File: src/rtl/jstk_pkg.sv
// Shared types and constants for the joystick polling scheduler:
// FSM state encoding, 40-bit frame field offsets/widths and the
// centre position used as the reset value of the X/Y outputs.
package jstk_pkg;

  typedef enum logic [2:0] {
    ST_IDLE      = 3'd0,
    ST_WAIT_TICK = 3'd1,
    ST_START     = 3'd2,
    ST_WAIT_DONE = 3'd3,
    ST_UNPACK    = 3'd4
  } state_t;

  localparam int FRAME_W = 40;
  localparam int POS_W   = 10;
  localparam int BTN_W   = 3;
  localparam int SUM_W   = 12;

  // Frame layout: byte0 [39:32] .. byte4 [7:0]
  localparam int X_LO_OFF = 32;  // byte0 -> x[7:0]
  localparam int X_HI_OFF = 24;  // byte1[1:0] -> x[9:8]
  localparam int Y_LO_OFF = 16;  // byte2 -> y[7:0]
  localparam int Y_HI_OFF = 8;   // byte3[1:0] -> y[9:8]
  localparam int BTN_OFF  = 0;   // byte4[2:0]

  // Bits that must be zero in a well-formed frame: [31:26], [15:10], [7:3]
  localparam logic [FRAME_W-1:0] RSVD_MASK = 40'h00_FC_00_FC_F8;

  localparam logic [POS_W-1:0] POS_CENTRE = 10'd512;

  function automatic logic frame_ok(input logic [FRAME_W-1:0] f);
    return (f & RSVD_MASK) == '0;
  endfunction

  function automatic logic [POS_W-1:0] get_x(input logic [FRAME_W-1:0] f);
    return {f[X_HI_OFF +: 2], f[X_LO_OFF +: 8]};
  endfunction

  function automatic logic [POS_W-1:0] get_y(input logic [FRAME_W-1:0] f);
    return {f[Y_HI_OFF +: 2], f[Y_LO_OFF +: 8]};
  endfunction

endpackage

File: src/rtl/jstk_poll_sched_tick.sv
// poll_tick_gen: free-running divider. Counts 0..PERIOD-1 and emits a
// registered one-cycle tick in the cycle after the counter wraps.
module poll_tick_gen #(
  parameter int PERIOD = 1_000_000
) (
  input  logic i_clk,
  input  logic i_rst_n,
  output logic o_tick
);

  localparam int CNT_W = (PERIOD > 1) ? $clog2(PERIOD) : 1;
  localparam logic [CNT_W-1:0] CNT_LAST = CNT_W'(PERIOD - 1);

  logic [CNT_W-1:0] r_cnt;
  logic             r_tick;

  // Divider counter with registered wrap pulse
  always_ff @(posedge i_clk or negedge i_rst_n) begin
    if (!i_rst_n) begin
      r_cnt  <= '0;
      r_tick <= 1'b0;
    end else if (r_cnt == CNT_LAST) begin
      r_cnt  <= '0;
      r_tick <= 1'b1;
    end else begin
      r_cnt  <= r_cnt + CNT_W'(1);
      r_tick <= 1'b0;
    end
  end

  assign o_tick = r_tick;

endmodule

File: src/rtl/jstk_poll_sched.sv
// jstk_poll_sched: requests one SPI joystick frame per poll period,
// supervises the transfer with a timeout, validates the 40-bit frame and
// publishes X/Y/buttons. Last good sample is held between polls.
//
// Handshake: spi_start is a one-cycle request pulse; the receiver answers
// with a one-cycle spi_done pulse, and spi_frame is only sampled in that
// cycle. There is no back-pressure; spi_done seen outside WAIT_DONE is
// dropped.
//
// Build option: define JSTK_AVG4_EN to output the mean of the last four
// valid samples instead of the raw position (history starts at centre).
module jstk_poll_sched
  import jstk_pkg::*;
#(
  parameter int CLK_HZ      = 100_000_000,
  parameter int POLL_HZ     = 100,
  parameter int TIMEOUT_CYC = 200_000
) (
  input  logic               clk,
  input  logic               rst_n,
  input  logic               enable,
  output logic               spi_start,
  input  logic               spi_done,
  input  logic [FRAME_W-1:0] spi_frame,
  output logic [POS_W-1:0]   x_pos,
  output logic [POS_W-1:0]   y_pos,
  output logic [BTN_W-1:0]   buttons,
  output logic               sample_valid,
  output logic               frame_err,
  output logic               timeout_err,
  output logic               overrun,
  output logic [2:0]         dbg_state
);

  localparam int PERIOD = CLK_HZ / POLL_HZ;
  localparam int TO_W   = $clog2(TIMEOUT_CYC + 1);
  localparam logic [TO_W-1:0] TO_LAST = TO_W'(TIMEOUT_CYC - 1);

  logic w_tick;
  logic w_accept;
  logic [POS_W-1:0] w_x_new;
  logic [POS_W-1:0] w_y_new;

  state_t           r_state;
  logic [TO_W-1:0]  r_to_cnt;
  logic             r_spi_start;
  logic [POS_W-1:0] r_x_pos;
  logic [POS_W-1:0] r_y_pos;
  logic [BTN_W-1:0] r_buttons;
  logic             r_sample_valid;
  logic             r_frame_err;
  logic             r_timeout_err;
  logic             r_overrun;

  poll_tick_gen #(
    .PERIOD (PERIOD)
  ) u_tick (
    .i_clk   (clk),
    .i_rst_n (rst_n),
    .o_tick  (w_tick)
  );

  // A frame is taken only when it arrives in WAIT_DONE and is well-formed
  assign w_accept = (r_state == ST_WAIT_DONE) && spi_done && frame_ok(spi_frame);

`ifdef JSTK_AVG4_EN
  // Three previous accepted samples; the fourth term is the arriving one
  logic [POS_W-1:0] r_hx [3];
  logic [POS_W-1:0] r_hy [3];
  logic [SUM_W-1:0] w_x_sum;
  logic [SUM_W-1:0] w_y_sum;

  // Running 4-sample sums, truncated mean
  always_comb begin
    w_x_sum = SUM_W'(get_x(spi_frame)) + SUM_W'(r_hx[0]) + SUM_W'(r_hx[1]) + SUM_W'(r_hx[2]);
    w_y_sum = SUM_W'(get_y(spi_frame)) + SUM_W'(r_hy[0]) + SUM_W'(r_hy[1]) + SUM_W'(r_hy[2]);
    w_x_new = w_x_sum[SUM_W-1:2];
    w_y_new = w_y_sum[SUM_W-1:2];
  end

  // Shift accepted samples into the history
  always_ff @(posedge clk or negedge rst_n) begin
    if (!rst_n) begin
      for (int i = 0; i < 3; i++) begin
        r_hx[i] <= POS_CENTRE;
        r_hy[i] <= POS_CENTRE;
      end
    end else if (w_accept) begin
      r_hx[0] <= get_x(spi_frame);
      r_hy[0] <= get_y(spi_frame);
      r_hx[1] <= r_hx[0];
      r_hy[1] <= r_hy[0];
      r_hx[2] <= r_hx[1];
      r_hy[2] <= r_hy[1];
    end
  end
`else
  // Raw unpacked position
  always_comb begin
    w_x_new = get_x(spi_frame);
    w_y_new = get_y(spi_frame);
  end
`endif

  // Scheduler FSM with registered request, data and status pulses.
  // The frame is checked as spi_done arrives so results are visible in
  // UNPACK, one cycle after the done pulse.
  always_ff @(posedge clk or negedge rst_n) begin
    if (!rst_n) begin
      r_state        <= ST_IDLE;
      r_to_cnt       <= '0;
      r_spi_start    <= 1'b0;
      r_x_pos        <= POS_CENTRE;
      r_y_pos        <= POS_CENTRE;
      r_buttons      <= '0;
      r_sample_valid <= 1'b0;
      r_frame_err    <= 1'b0;
      r_timeout_err  <= 1'b0;
      r_overrun      <= 1'b0;
    end else begin
      r_spi_start    <= 1'b0;
      r_sample_valid <= 1'b0;
      r_frame_err    <= 1'b0;
      r_timeout_err  <= 1'b0;
      r_overrun      <= w_tick && (r_state == ST_START || r_state == ST_WAIT_DONE ||
                                   r_state == ST_UNPACK);
      case (r_state)
        ST_IDLE: begin
          if (enable) r_state <= ST_WAIT_TICK;
        end
        ST_WAIT_TICK: begin
          if (!enable) begin
            r_state <= ST_IDLE;
          end else if (w_tick) begin
            r_state     <= ST_START;
            r_spi_start <= 1'b1;
            r_to_cnt    <= '0;
          end
        end
        ST_START: begin
          // Timeout window counts from the spi_start cycle itself
          r_to_cnt <= r_to_cnt + TO_W'(1);
          r_state  <= ST_WAIT_DONE;
        end
        ST_WAIT_DONE: begin
          if (spi_done) begin
            r_state <= ST_UNPACK;
            if (frame_ok(spi_frame)) begin
              r_x_pos        <= w_x_new;
              r_y_pos        <= w_y_new;
              r_buttons      <= spi_frame[BTN_OFF +: BTN_W];
              r_sample_valid <= 1'b1;
            end else begin
              r_frame_err <= 1'b1;
            end
          end else if (r_to_cnt == TO_LAST) begin
            r_timeout_err <= 1'b1;
            r_state       <= ST_WAIT_TICK;
          end else begin
            r_to_cnt <= r_to_cnt + TO_W'(1);
          end
        end
        ST_UNPACK: begin
          r_state <= enable ? ST_WAIT_TICK : ST_IDLE;
        end
        default: r_state <= ST_IDLE;
      endcase
    end
  end

  assign spi_start    = r_spi_start;
  assign x_pos        = r_x_pos;
  assign y_pos        = r_y_pos;
  assign buttons      = r_buttons;
  assign sample_valid = r_sample_valid;
  assign frame_err    = r_frame_err;
  assign timeout_err  = r_timeout_err;
  assign overrun      = r_overrun;
  assign dbg_state    = r_state;

endmodule
File: config.mk
export PLATFORM = ihp-sg13g2
export DESIGN_NAME = jstk_poll_sched
export DESIGN_NICKNAME = d
export VERILOG_FILES = /design/src/rtl/jstk_pkg.sv /design/src/rtl/jstk_poll_sched_tick.sv /design/src/rtl/jstk_poll_sched.sv
export SDC_FILE = /design/constraint.sdc
export NUM_CORES = 1
export LEC_CHECK = 0
export BUFFER_PORTS_ARGS = -buffer_cell sg13g2_buf_2
export CORE_MARGIN = 22
export CORE_UTILIZATION = 39
export CTS_BUF_LIST = sg13g2_buf_16
export CTS_CLUSTER_SIZE = 4
export DETAILED_ROUTE_END_ITERATION = 10
export GPL_ROUTABILITY_DRIVEN = 0
export PLACE_DENSITY = 0.64
export SLEW_MARGIN = 10
export SYNTH_ARGS = -nofsm -noshare
export SYNTH_HDL_FRONTEND = slang
export SYNTH_HIERARCHICAL = 1
export SYNTH_SLANG_ARGS = --single-unit
File: constraint.sdc
create_clock -name clk -period 1.3 [get_ports clk]
set_input_delay 0.13 -clock clk [delete_from_list [all_inputs] [get_ports clk]]
set_output_delay 0.13 -clock clk [all_outputs]
set_load 0.005 [all_outputs]
# Word-level counts from Yosys, hierarchy flattened
# Cells that the tools add are included.
# totals
regBits	70
inputBits	44
output_inout_bits	31
# classes
n_addsub	2
n_eq_ne	13
mux	26
reduce_logical	9
# ops
op	count
$mux W18	4
$pmux W18 S3	1
$logic_not A40 Y1	1
$add A20 B1 Y20 const B	1
$eq A20 B20 Y1 const B	1
$mux W20	1
$add A18 B1 Y18 const B	1
$eq A18 B18 Y1 const B	1
$mux W3	5
$pmux W3 S5	1
$mux W1	14
$ne A2 B2 Y1 const B	4
$eq A3 B2 Y1 const B	2
$ne A3 B2 Y1 const B	2
$reduce_and A3 Y1	2
$reduce_and A5 Y1	1
$eq A3 B1 Y1 const B	1
$eq A3 B3 Y1 const B	1
$logic_not A3 Y1	1
$reduce_bool A3 Y1	1
$logic_or A1 B1 Y1	2
$ne A2 B1 Y1 const B	1
$logic_and A1 B1 Y1	1

# Depth between registers and ports, before layout
# Gate-level depths: netlist of run 1.
# depth
word_depth	4
depth_mapped	8
mapped_depth_nobuf	5

# By module
# Netlist of run 1, hierarchy kept.
# modules_own_cells
module	n_inst	cells_per_inst	area_per_inst_um2	seq_area_each_um2
jstk_poll_sched	1	235	4457.8	2400.5
poll_tick_gen	1	96	1799.9	1028.8

# Least setup slack after synthesis of run 1
# Ideal clock, no wire load.
# synth_timing
path_type	register to register
from	register r_state[1], in the netlist dbg_state[1]
to	register r_x_pos[0], in the netlist x_pos[0]
setup_ns	0.122
t_arrival_ns	1.045
slack_ns	0.133
path_stages_with_launch	7
n_path_buf	2
period_less_slack_ns	1.167
path_cell_list	dfrbpq_1 > nor2b_2 > nand3_1 > nor4_2 > buf_4 > buf_8 > mux2_1
# synth_via
elab_chain_len	2
# synth_rtl
item	line_no	source
from (decl)	jstk_poll_sched.sv:44	state_t r_state;
from (signal assigned)	jstk_poll_sched.sv:164	r_state <= enable ? ST_WAIT_TICK : ST_IDLE;
$eq A3 B2 Y1	jstk_poll_sched.sv:127	case (r_state)
$reduce_and A3 Y1 (no source line)	-	
to (signal assigned)	jstk_poll_sched.sv:149	r_x_pos <= w_x_new;
to (decl)	jstk_poll_sched.sv:47	logic [POS_W-1:0] r_x_pos;
# Every way passes these cells.
# A chain may end at the register's enable or synchronous reset.

# Worst setup path after layout of run 1
# layout_timing
from	register r_state[1], in the netlist dbg_state[1]
to	register r_to_cnt[5]
# layout_via
elab_chain_len	3
elab_cells_between_ends	10
# layout_rtl
item	line_no	source
$eq A3 B1 Y1 / $eq A3 B2 Y1 (equally long branches)	jstk_poll_sched.sv:127	
$ne A2 B1 Y1 (no source line), or another cell as far along	-	
$reduce_and A5 Y1 (no source line)	-	
to (signal assigned)	jstk_poll_sched.sv:142	r_to_cnt <= r_to_cnt + TO_W'(1);
to (signal assigned)	jstk_poll_sched.sv:160	r_to_cnt <= r_to_cnt + TO_W'(1);
to (decl)	jstk_poll_sched.sv:45	logic [TO_W-1:0] r_to_cnt;
# Parallel ways exist; a longest one is shown, timed or not.

==> run summary, run 1 <==
The flow ran to the end, but the final reports show violations. The checks that failed: fanout limit. Headroom to the max-slew limit came out at 90.1%. Global routing used 5.83% of the available tracks across all layers.

For the maximum level of the CTS H-tree, the log shows 4. The remaining global-route overflow is 0, and the die height is 171 um. STA classifies the critical path endpoint as a flip-flop. Pin placement for this block handled 75 I/O pins.

Buffers inserted to repair hold after CTS numbered 0. Synthesis handed over a netlist of 331 instances. The run gives 57.5 ps as the hold slack.

The peak supply drop is 0.0191 V. The tools report the number of nets with antenna violations after detailed routing as 0. The number of nets at the end of the flow is 512, and the initial antenna violation count is 0.

Before antenna repair, the detailed router went through 6 iterations. Power spread over the standard cell area amounts to 697 nW/um2. The clock reaches the later pin of the worst-skew pair after 210 ps. The final number of max-transition violations is 0, and the share of layout cells above drive strength 1 is 27.5%.

The via count of the first global-routing pass is 2915. The dominant cell type by area after synthesis was dfrbpq_1. For this design, the sink count on the clock tree is 70. For the final core utilization, the log shows 51.5%. Setup violations remaining at the end of the flow were counted as 0.

The die covers 29100 um2. TritonCTS built the clock tree. For the final database, setup skew stands at 6.32 ps. The worst setup path is launched from a flip-flop.

Buffers placed on the I/O ports in this run total 74. For the worst setup path, the data required time is 1390 ps. Once the floorplan was initialized, standard cells occupied 39.7% of the core.

The region available for standard cell placement spans 15700 um2. The transition time at the pin with the least slew margin was 247 ps; the post-detailed-route wirelength per cell was 26.8 um. The area share of the largest cell type after synthesis was 54.8%; the data arrival time of the worst path was 1360 ps. In this run the worst path has a maximum fanout of 6.

Row generation in the floorplan step produced 33 rows. The tool flagged a number of max-cap violations equal to 0. The number of max-fanout violations in the final report is 1, and the pin count of the biggest net entering global routing is 17. The filler cell count in the final layout was 870; the number of design rule violations left after detail routing was 0. The run gives 0 as the antenna diode count. HPWL after detailed placement: 9800 um.

The design received a total of 0 well taps at floorplan. The path class of the tightest hold or removal check is in -> reg. Number of failing hold endpoints at the final stage: 0. CTS placed an instance of buf_16 at the clock tree root. Synthesis produced a netlist with a net count of 375. Sequential cells were found to cover 54.8% of the synthesized design area. The first global-routing pass estimated 19000 um of wire.

From left edge to right edge, the die measures 171 um. The logs give 149 for the starting DRC count in detailed routing and 17 for the number of buffers inserted during clock tree synthesis. The post-synthesis sequential element count works out to 70. Setup repair after global routing could not meet its margin everywhere. The top cell types in the final layout, fill and taps aside, are buf_2, dfrbpq_1, buf_1. The most common library cell in the layout ignoring fill and taps was buf_2.

In this run the deepest clock path goes through 2 buffers. The minimum clock period after layout was 1270 ps. Compared with the post-synthesis result, the final layout area differs by 29.5%.

Dividing the detail-routed via count by the number of cells gives 6.04. Wires add up to 12800 um. In the post-synthesis netlist, the biggest area contributors are dfrbpq_1, mux2_1, nand3_1. The number of distinct library cell variants in the gate-level netlist after synthesis came out at 34. Based on the critical path, the design can be clocked at up to 786 MHz. The mapped cell area is 6260 um2. During synthesis, Yosys emitted a total of 4 warnings. The post-synthesis area per instance was 18.9 um2. The class of the most critical setup path is reg -> reg.

The predominant post-synthesis flop cell was dfrbpq_1. Dividing the final minimum period by the clock period gives 97.8%. Adding up every negative setup slack in the final design gives 0 ps. After clock tree synthesis, the clock-pin slew on the worst setup and hold paths is 20 ps. Summed over all cells, the static leakage comes to 533 nW. The tools report the total vias in the final route as 2876.
-- power breakdown --
part	total [W]	internal [W]	switching, W
clock network	0.00268	0.00191	0.000772
logic	0.0000926	0.0000447	0.0000478
registers	0.00288	0.00288	0.00000127
total	0.00565	0.00483	0.000822
-- registers in the layout (all words and copies together), names as in the netlist --
signal         flops
timeout_err        1
dbg_state          3
u_tick/o_tick      1
y_pos             10
spi_start          1
u_tick/r_cnt      20
sample_valid       1
buttons            3
r_to_cnt          18
frame_err          1
x_pos             10
overrun            1
-- final timing paths --
check	cells after the start	to	start	slack [ps]
setup / recovery	6	r_to_cnt[5]	dbg_state[1]	30
hold / removal	2	y_pos[9]	spi_frame[9]	60
setup reg to reg	6	r_to_cnt[5]	dbg_state[1]	30
hold reg to reg	1	u_tick/r_cnt[13]	u_tick/r_cnt[13]	290
max in group asynchronous	3	buttons[1]	rst_n	730
min in group asynchronous	1	u_tick/r_cnt[16]	rst_n	130
-- repair_timing --
| item | 4_1_cts | 5_1_grt |
|---|---|---|
| setup endpoints to repair | 4 | 37 |
| resized for setup | 1 | 15 |
| setup buffers | 2 | 8 |
| gates cloned | 0 | 0 |
| pin swaps | 1 | 7 |
-- cell type report --
class	instances	area, um2	area share [%]
repair buffers	132	1160	14.3
clock buffers	17	771	9.51
inverters	22	120	1.48
flip-flops and latches	70	3430	42.4
clock inverters	10	54.4	0.671
multi-input cells	225	2570	31.6
-- stage by stage --
stage	power [W]	setup WS [ps]	instance area, um2	std cells
6_report	0.00565	28.2	8110	476
3_5_place_dp	0.00300	12.7	7120	439
2_1_floorplan	0.00291	133	6260	331
3_3_place_gp	0.00299	19.8	7120	439
5_1_grt	0.00579	-19.4	8110	476
4_1_cts	0.00569	3.57	7970	468
-- synth_stat cells, types with 3 or more instances --
master / instances
a21o_1: 6
a21oi_1: 8
a22oi_1: 4
and2_1: 3
and4_1: 6
buf_2: 6
buf_4: 5
buf_8: 3
dfrbpq_1: 70
inv_1: 22
mux2_1: 28
nand2_1: 23
nand2b_1: 5
nand3_1: 25
nand3b_1: 4
nand4_1: 8
nor2_1: 21
nor2b_1: 4
nor3_1: 9
nor4_1: 17
o21ai_1: 16
or2_1: 3
or2_2: 4
or3_1: 4
or4_1: 5
xnor2_1: 8
xor2_1: 5
-- per-layer routing --
metal	GRT usage [%]	routed length, um	vias to the layer above	part of all wire, %
Metal5	0	0	-	0
Metal4	0	213	0	1.7
Metal3	8.65	5190	51	41
Metal2	15.5	7360	1314	58
Metal1	-	-	1511	-
-- cells by family after synthesis --
group,synth area share [%]
XOR/XNOR,3.02
AO/OA/AOI/OAI,5.85
flip-flops,54.8
multiplexers,8.12
AND/OR/NAND/NOR,23.1
buffers and inverters,5.07
-- worst max-delay path: stages (launching register included) --
cell and delay (ps):
dfrbpq_1 210, nor2b_1 140, nand3_1 190, a21oi_2 170, buf_1 110, and4_1 160, mux2_1 160
No activity file was read; power rests on OpenSTA's default activity.
==> inputs of run 2 (changes only) <==
- CORE_ASPECT_RATIO: unset -> 0.7
- SETUP_SLACK_MARGIN: unset -> 0.15
==> run summary, run 2 (synthesized netlist as in run 1, its figures left out) <==
Largest fanout of any net on the critical path: 5 (-1). The run gives 0 (unchanged) as the number of nets with antenna violations after detailed routing. The quantity of I/O buffers inserted on ports works out to 74 (unchanged).

u_tick/r_cnt holds more flip-flops than any other register. The logs give 17 (unchanged) for the number of buffers inserted during clock tree synthesis and 3034 (+5.5%) for the total vias in the final route. The leakage power total is 496 nW (-7.0%), and the final core utilization is 55.7% (+4.3 points).

The starting DRC count in detailed routing was 142 (-4.7%). Leaving out fill and tap cells, the most frequent cells in the layout are buf_2, buf_1, dfrbpq_1. The area of the die was 29300 um2 (+0.61%); the maximum number of buffers from clock root to sink was 2 (unchanged). Final number of max-transition violations: 0 (unchanged). The flip-flop count of the largest register after layout works out to 20 (unchanged). The tools report the flop-to-flop setup slack as 110 ps (+80 ps). The worst setup path is captured at a flip-flop. The remaining global-route overflow was 0 (unchanged). Die height: 150 um (-12%).

The clock-pin slew on the worst setup and hold paths works out to 20 ps (about the same). The run gives 0.0162 V (-15%) as the peak supply drop. For the number of clock sinks, the log shows 70 (unchanged). TritonCTS built the clock tree. The startpoint kind of the worst setup timing path was a flip-flop. The area overhead of the layout relative to synthesis is 37.4%. The run gives 7120 um2 (-0.10%) as the standard cell area after detailed placement. The routed wire length came out at 13300 um (+4.0%). The post-detailed-route wirelength per cell was 26.1 um (-2.6%); the HPWL after detailed placement was 9800 um (about the same). The Metal2 routed wirelength after detailed routing is 6390 um (-13%). The worst min-delay path category is in -> reg.

The run gives 1280 ps (-80 ps) as the data arrival time of the worst path. For the number of standard-cell rows in the floorplan, the log shows 27 (-18%). The tools report the startpoint of the lowest-slack register-to-register path as r_to_cnt[1]. The minimum clock period after layout came out at 1190 ps (-83.2 ps). The initial core utilization is 40.6% (+0.81 points). The most critical setup path has its startpoint at r_to_cnt[1]. The routed via count divided by cell count is 5.97 (-1.2%), and the data required time at the worst endpoint is 1390 ps (about the same).

The power per unit of standard cell area is 656 nW/um2 (-6.0%). The endpoint identified for the worst register-to-register timing path is r_to_cnt[15]. The tools report the number of nets at the end of the flow as 544 (+6.3%). Most common library cell in the layout ignoring fill and taps: buf_2. The core footprint is 15400 um2 (-2.0%), and the initial antenna violation count is 0 (unchanged).

The run gives 841 MHz (+7.0%) as the highest clock rate. The class of the most critical setup path was reg -> reg. Share of layout cells above drive strength 1: 32.1% (+4.6 points).

The cell at the root of the clock tree was buf_16. The final reports fail on fanout limit. Setup repair after global routing could not meet its margin everywhere. The final number of setup-violating endpoints was 0 (unchanged). The number of violations of the max-capacitance limit was 0 (unchanged). The logs give -6.88 ps (-19.6 ps) for the worst slack at placement and 5.97% (+0.14 points) for the global routing usage summed across all routing layers. Post-route clock period utilization: 91.4% (-6.4 points). The number of max-fanout violations in the final report was 1 (unchanged). The antenna diode count is 0 (unchanged). The largest registers in the layout are u_tick/r_cnt x20, r_to_cnt x18. The flow ran to the end, but the final reports show violations.

In this run the most critical hold path is launched from spi_frame[25]. The sum of Metal3 wire segment lengths after detailed routing is 6610 um (+27%). For the number of placed I/O pins, the log shows 75 (unchanged).

The run gives 4 (unchanged) as the maximum level of the CTS H-tree. The total of hold buffers inserted after clock tree synthesis is 0 (unchanged), and the tightest slew margin relative to the limit is 91.5% (+1.4 points). The amount of wire on Metal4 after detailed routing was 268 um (+26%); the number of tap instances was 0 (unchanged). The global-route wire length before repair is 19600 um (+3.3%). The die outline width works out to 195 um (+14%). The number of iterations in the first detailed-routing pass came out at 4 (-2). The cell count of the worst reg-to-reg path was 6 (unchanged). Via count of the first global-routing pass: 3072 (+5.4%). The pin count of the biggest net entering global routing is 17 (unchanged), and the insertion delay to the later sink of the worst-skew pair is 220 ps (about the same). The logs give 11.4 ps (+5.05 ps) for the worst setup skew after layout and 111 ps (+83.2 ps) for the setup slack of the critical path after layout. The number of failing hold endpoints at the final stage was 0 (unchanged).

Endpoint of the worst setup timing path: r_to_cnt[15]. The final instance area is 8600 um2 (+6.1%), and the transition time at the pin with the least slew margin is 213 ps (-34.7 ps). The final setup TNS is 0 ps (unchanged), and the number of design rule violations left after detail routing is 0 (unchanged).
[run 2: changes by cell type in the layout (fill, tap and decap cells not counted), moves of 2 or more]
cell | previous run | this run
buf_1 | 40 | 63
buf_4 | 4 | 2
buf_8 | 1 | 10
dfrbpq_1 | 67 | 53
dfrbpq_2 | 3 | 17
nor2_1 | 21 | 19
nor2_2 | 1 | 3
nor4_1 | 13 | 9
nor4_2 | 5 | 9
[run 2: area by class of cell]
class	instances	area [um2]
multi-input combinational	225	2630
clock buffer	17	771
inverter	22	120
clock inverter	10	54.4
fill	806	6830
timing repair buffer	164	1570
sequential	70	3460
[run 2: critical path: stages (launching register included)]
cell and delay (ps):
dfrbpq_1 200, and4_2 210, nand4_1 150, buf_2 140, o21ai_1 110, nand3_1 120
a21o_1 140
[run 2: metrics by stage]
step | instances | total power (W) | hold slack, ps
finish | 508 | 0.00564 | 48.6
global route | 508 | 0.00577 | 26.6
CTS | 477 | 0.00567 | 27.8
detailed placement | 440 | 0.00299 | 267
global placement | 440 | 0.00299 | 265
floorplan | 331 | 0.00291 | 186
[run 2: how the worst min path moves through the flow]
| stage | to | slack, ps | depth (start not counted) |
|---|---|---|---|
| after floorplan | timeout_err | 190 | 1 |
| after global placement | x_pos[9] | 260 | 2 |
| after detailed placement | x_pos[9] | 270 | 2 |
| after CTS | x_pos[9] | 30 | 2 |
| after global routing | x_pos[9] | 30 | 2 |
| final | x_pos[9] | 50 | 2 |
[run 2: layer usage]
metal	global-route usage [%]	vias up	part of all wire [%]
Metal3	10.9	56	50
Metal4	0	0	2.0
Metal2	13.3	1404	48
Metal5	0	-	0
Metal1	-	1574	-
[run 2: power by group]
group,total (W),switching [W],internal [W]
clock,0.00266,0.000757,0.00191
sequential,0.00289,0.00000282,0.00288
combinational,0.0000905,0.0000463,0.0000441
[run 2: timing repair]
item | CTS | global route
resized for setup | 19 | 44
setup endpoints to repair | 49 | 50
setup buffers | 10 | 31
endpoints found under the hold margin | 0 | 0
pin swaps | 11 | 31
==> inputs of run 3 (changes only) <==
- CTS_BUF_LIST: sg13g2_buf_16 -> sg13g2_buf_4
==> run summary, run 3 (synthesized netlist as in run 1, its figures left out) <==
The flow ran to the end, but the final reports show violations. The checks that failed: fanout limit. The core footprint was 15400 um2 (unchanged). The area of the die came out at 29300 um2 (unchanged). The tools report the endpoint class of the critical path as a flip-flop. The clock-pin slew on the worst setup and hold paths is 40 ps (+20 ps), and the Metal3 layer usage reported by global route is 10.9% (+0.070 points).

The initial antenna violation count came out at 0 (unchanged). The post-detailed-route wirelength per cell works out to 26.1 um (-0.16%). The tree is rooted in a buf_4. Most common library cell in the layout ignoring fill and taps: buf_2. Leaving out fill and tap cells, the most frequent cells in the layout are buf_2, dfrbpq_1, buf_1.

The final number of max-transition violations is 0 (unchanged). The minimum clock period after layout is 1190 ps (-2.64 ps), and the HPWL after detailed placement is 9800 um (unchanged). The number of nets with antenna violations after detailed routing is 0 (unchanged), and the tightest slew margin relative to the limit is 91.4% (-0.16 points).

For the number of placed I/O pins, the log shows 75 (unchanged). The largest registers in the layout are u_tick/r_cnt x20, r_to_cnt x18. The maximum cell stage delay along the critical path came out at 200 ps (about the same). The largest fanout of any net on the critical path is 3 (-2), and the starting DRC count in detailed routing is 174 (+23%). The logs give 2975 (-1.9%) for the total vias in the final route and 5.01 ps (-6.36 ps) for the worst setup skew after layout. The share of layout cells above drive strength 1 is 32.8% (+0.71 points).

The tools report the via count of the first global-routing pass as 3083 (+0.36%). The routed via count divided by cell count is 5.95 (-0.38%), and the standard cell area after detailed placement is 7120 um2 (unchanged). The quantity of I/O buffers inserted on ports is 74 (unchanged), and the number of nets at the end of the flow is 536 (-1.5%).

The peak-usage layer in the global routing report is Metal2. For the amount of wire on Metal4 after detailed routing, the log shows 292 um (+9.0%). Setup repair after global routing could not meet its margin everywhere. The transition time at the pin with the least slew margin is 217 ps (+3.92 ps). Cell repeated most along the worst path: nand3_1. The run gives 27 (unchanged) as the number of standard-cell rows in the floorplan.

The logs give 17 (unchanged) for the number of buffers inserted during clock tree synthesis and 12.7% (-0.58 points) for the Metal2 layer usage reported by global route. The number of iterations in the first detailed-routing pass was 4 (unchanged). The run gives 843 MHz (+0.22%) as the highest clock rate. Power per unit of standard cell area: 489 nW/um2 (-25%).

STA classifies the critical path startpoint as a flip-flop. The number of failing hold endpoints at the final stage was 0 (unchanged); the Metal4 routing resource usage after global routing was 0% (unchanged). The tools report the number of max-fanout violations in the final report as 1 (unchanged).

Final instance area: 8150 um2 (-5.2%). The logs give 0.00696 V (-57%) for the peak supply drop and 0 (unchanged) for the antenna diode count. The die outline width was 195 um (unchanged). The run gives 0 (unchanged) as the number of tap instances. The die height was 150 um (unchanged); the flop-to-flop setup slack was 110 ps (about the same).

The flip-flop count of the largest register after layout is 20 (unchanged), and the leakage power total is 510 nW (+2.9%). Relative to the synthesized area, the layout overhead comes to 30.3%. The maximum number of buffers from clock root to sink was 2 (unchanged); the remaining global-route overflow was 0 (unchanged).

For the final number of setup-violating endpoints, the log shows 0 (unchanged). The post-route clock period utilization is 91.2% (-0.20 points). The run gives 1470 ps (+80 ps) as the data required time at the worst endpoint.

The largest individual stage delay along the critical path comes from the cell dfrbpq_2. u_tick/r_cnt holds more flip-flops than any other register. The logs give 4 (unchanged) for the maximum level of the CTS H-tree and 6680 um (+1.1%) for the sum of Metal3 wire segment lengths after detailed routing.

The logs give 280 ps (+60 ps) for the insertion delay to the later sink of the worst-skew pair and 0 (unchanged) for the number of design rule violations left after detail routing. The logs give 6070 um (-5.1%) for the Metal2 routed wirelength after detailed routing and 40.6% (unchanged) for the initial core utilization. The number of violations of the max-capacitance limit is 0 (unchanged), and the data arrival time of the worst path is 1350 ps (+70 ps). The final core utilization is 52.8% (-2.9 points), and the pin count of the biggest net entering global routing is 17 (unchanged). The worst min-delay path category is in -> reg. The routed wire length came out at 13000 um (-1.7%).

The critical path in this run is classified as reg -> reg. The number of clock sinks was 70 (unchanged). TritonCTS built the clock tree. The critical path goes through nand3_1, buf_1, nor4_2, nand3_1, nor4_1, mux2_1. The global routing usage summed across all routing layers was 5.87% (-0.10 points). Global-route wire length before repair: 19400 um (-1.1%).
-- run 3: cell types whose count changed in the layout (fill, tap and decap cells not counted), sizes merged --
| cell | delta |
|---|---|
| buf | -14 |
| dlygate4sd3 | +6 |
-- run 3: where the power goes --
group | internal (W) | total (W) | switching, W
clock | 0.000499 | 0.00102 | 0.000517
combinational | 0.0000537 | 0.000101 | 0.0000476
sequential | 0.00287 | 0.00287 | 0.00000244
-- run 3: worst paths after layout --
| check | startpoint | to | cells after the start |
|---|---|---|---|
| max in group asynchronous | rst_n | x_pos[5] | 3 |
| min in group asynchronous | rst_n | r_to_cnt[14] | 1 |
| worst min register to register | u_tick/r_cnt[10] | u_tick/r_cnt[10] | 1 |
| worst min-delay path | spi_frame[0] | buttons[0] | 2 |
| worst max-delay path | r_to_cnt[3] | r_to_cnt[12] | 6 |
| worst max register to register | r_to_cnt[3] | r_to_cnt[12] | 6 |
-- run 3: timing repair --
action                                 4_1_cts  5_1_grt
hold buffers                                 3        3
endpoints found under the hold margin        3        3
pin swaps                                   12       40
setup endpoints to repair                   46       48
setup buffers                               11       16
gates resized for setup                     27       43
-- run 3: worst max-delay path: cells and delay by family (launching register included) --
kind	cells	cell delay, ps
flip-flops	1	200
AND/OR/NAND/NOR	4	620
buffers and inverters	1	130
multiplexers	1	130
-- run 3: per-stage QoR --
stage	setup slack, ps	instances	power [W]	hold slack (ps)	setup TNS, ps
2_1_floorplan	181	331	0.00291	186	0
3_3_place_gp	27.6	440	0.00299	265	0
3_5_place_dp	-6.88	440	0.00299	267	-19.4
4_1_cts	151	481	0.00401	19.1	0
5_1_grt	25.4	500	0.00412	1.01	0
6_report	114	500	0.00399	36.3	0
-- run 3: metal layers --
metal,part of all wire (%),vias to the layer above
Metal1,-,1563
Metal2,47,1354
Metal3,51,58
Metal4,2.2,0
Metal5,0,-
-- run 3: final cells by class --
type / count / area [um2]
clock buffers: 17 / 247
clock inverters: 10 / 54.4
fillers: 844 / 7280
inverters: 22 / 120
multi-input cells: 225 / 2610
flip-flops and latches: 70 / 3460
repair buffers: 156 / 1660
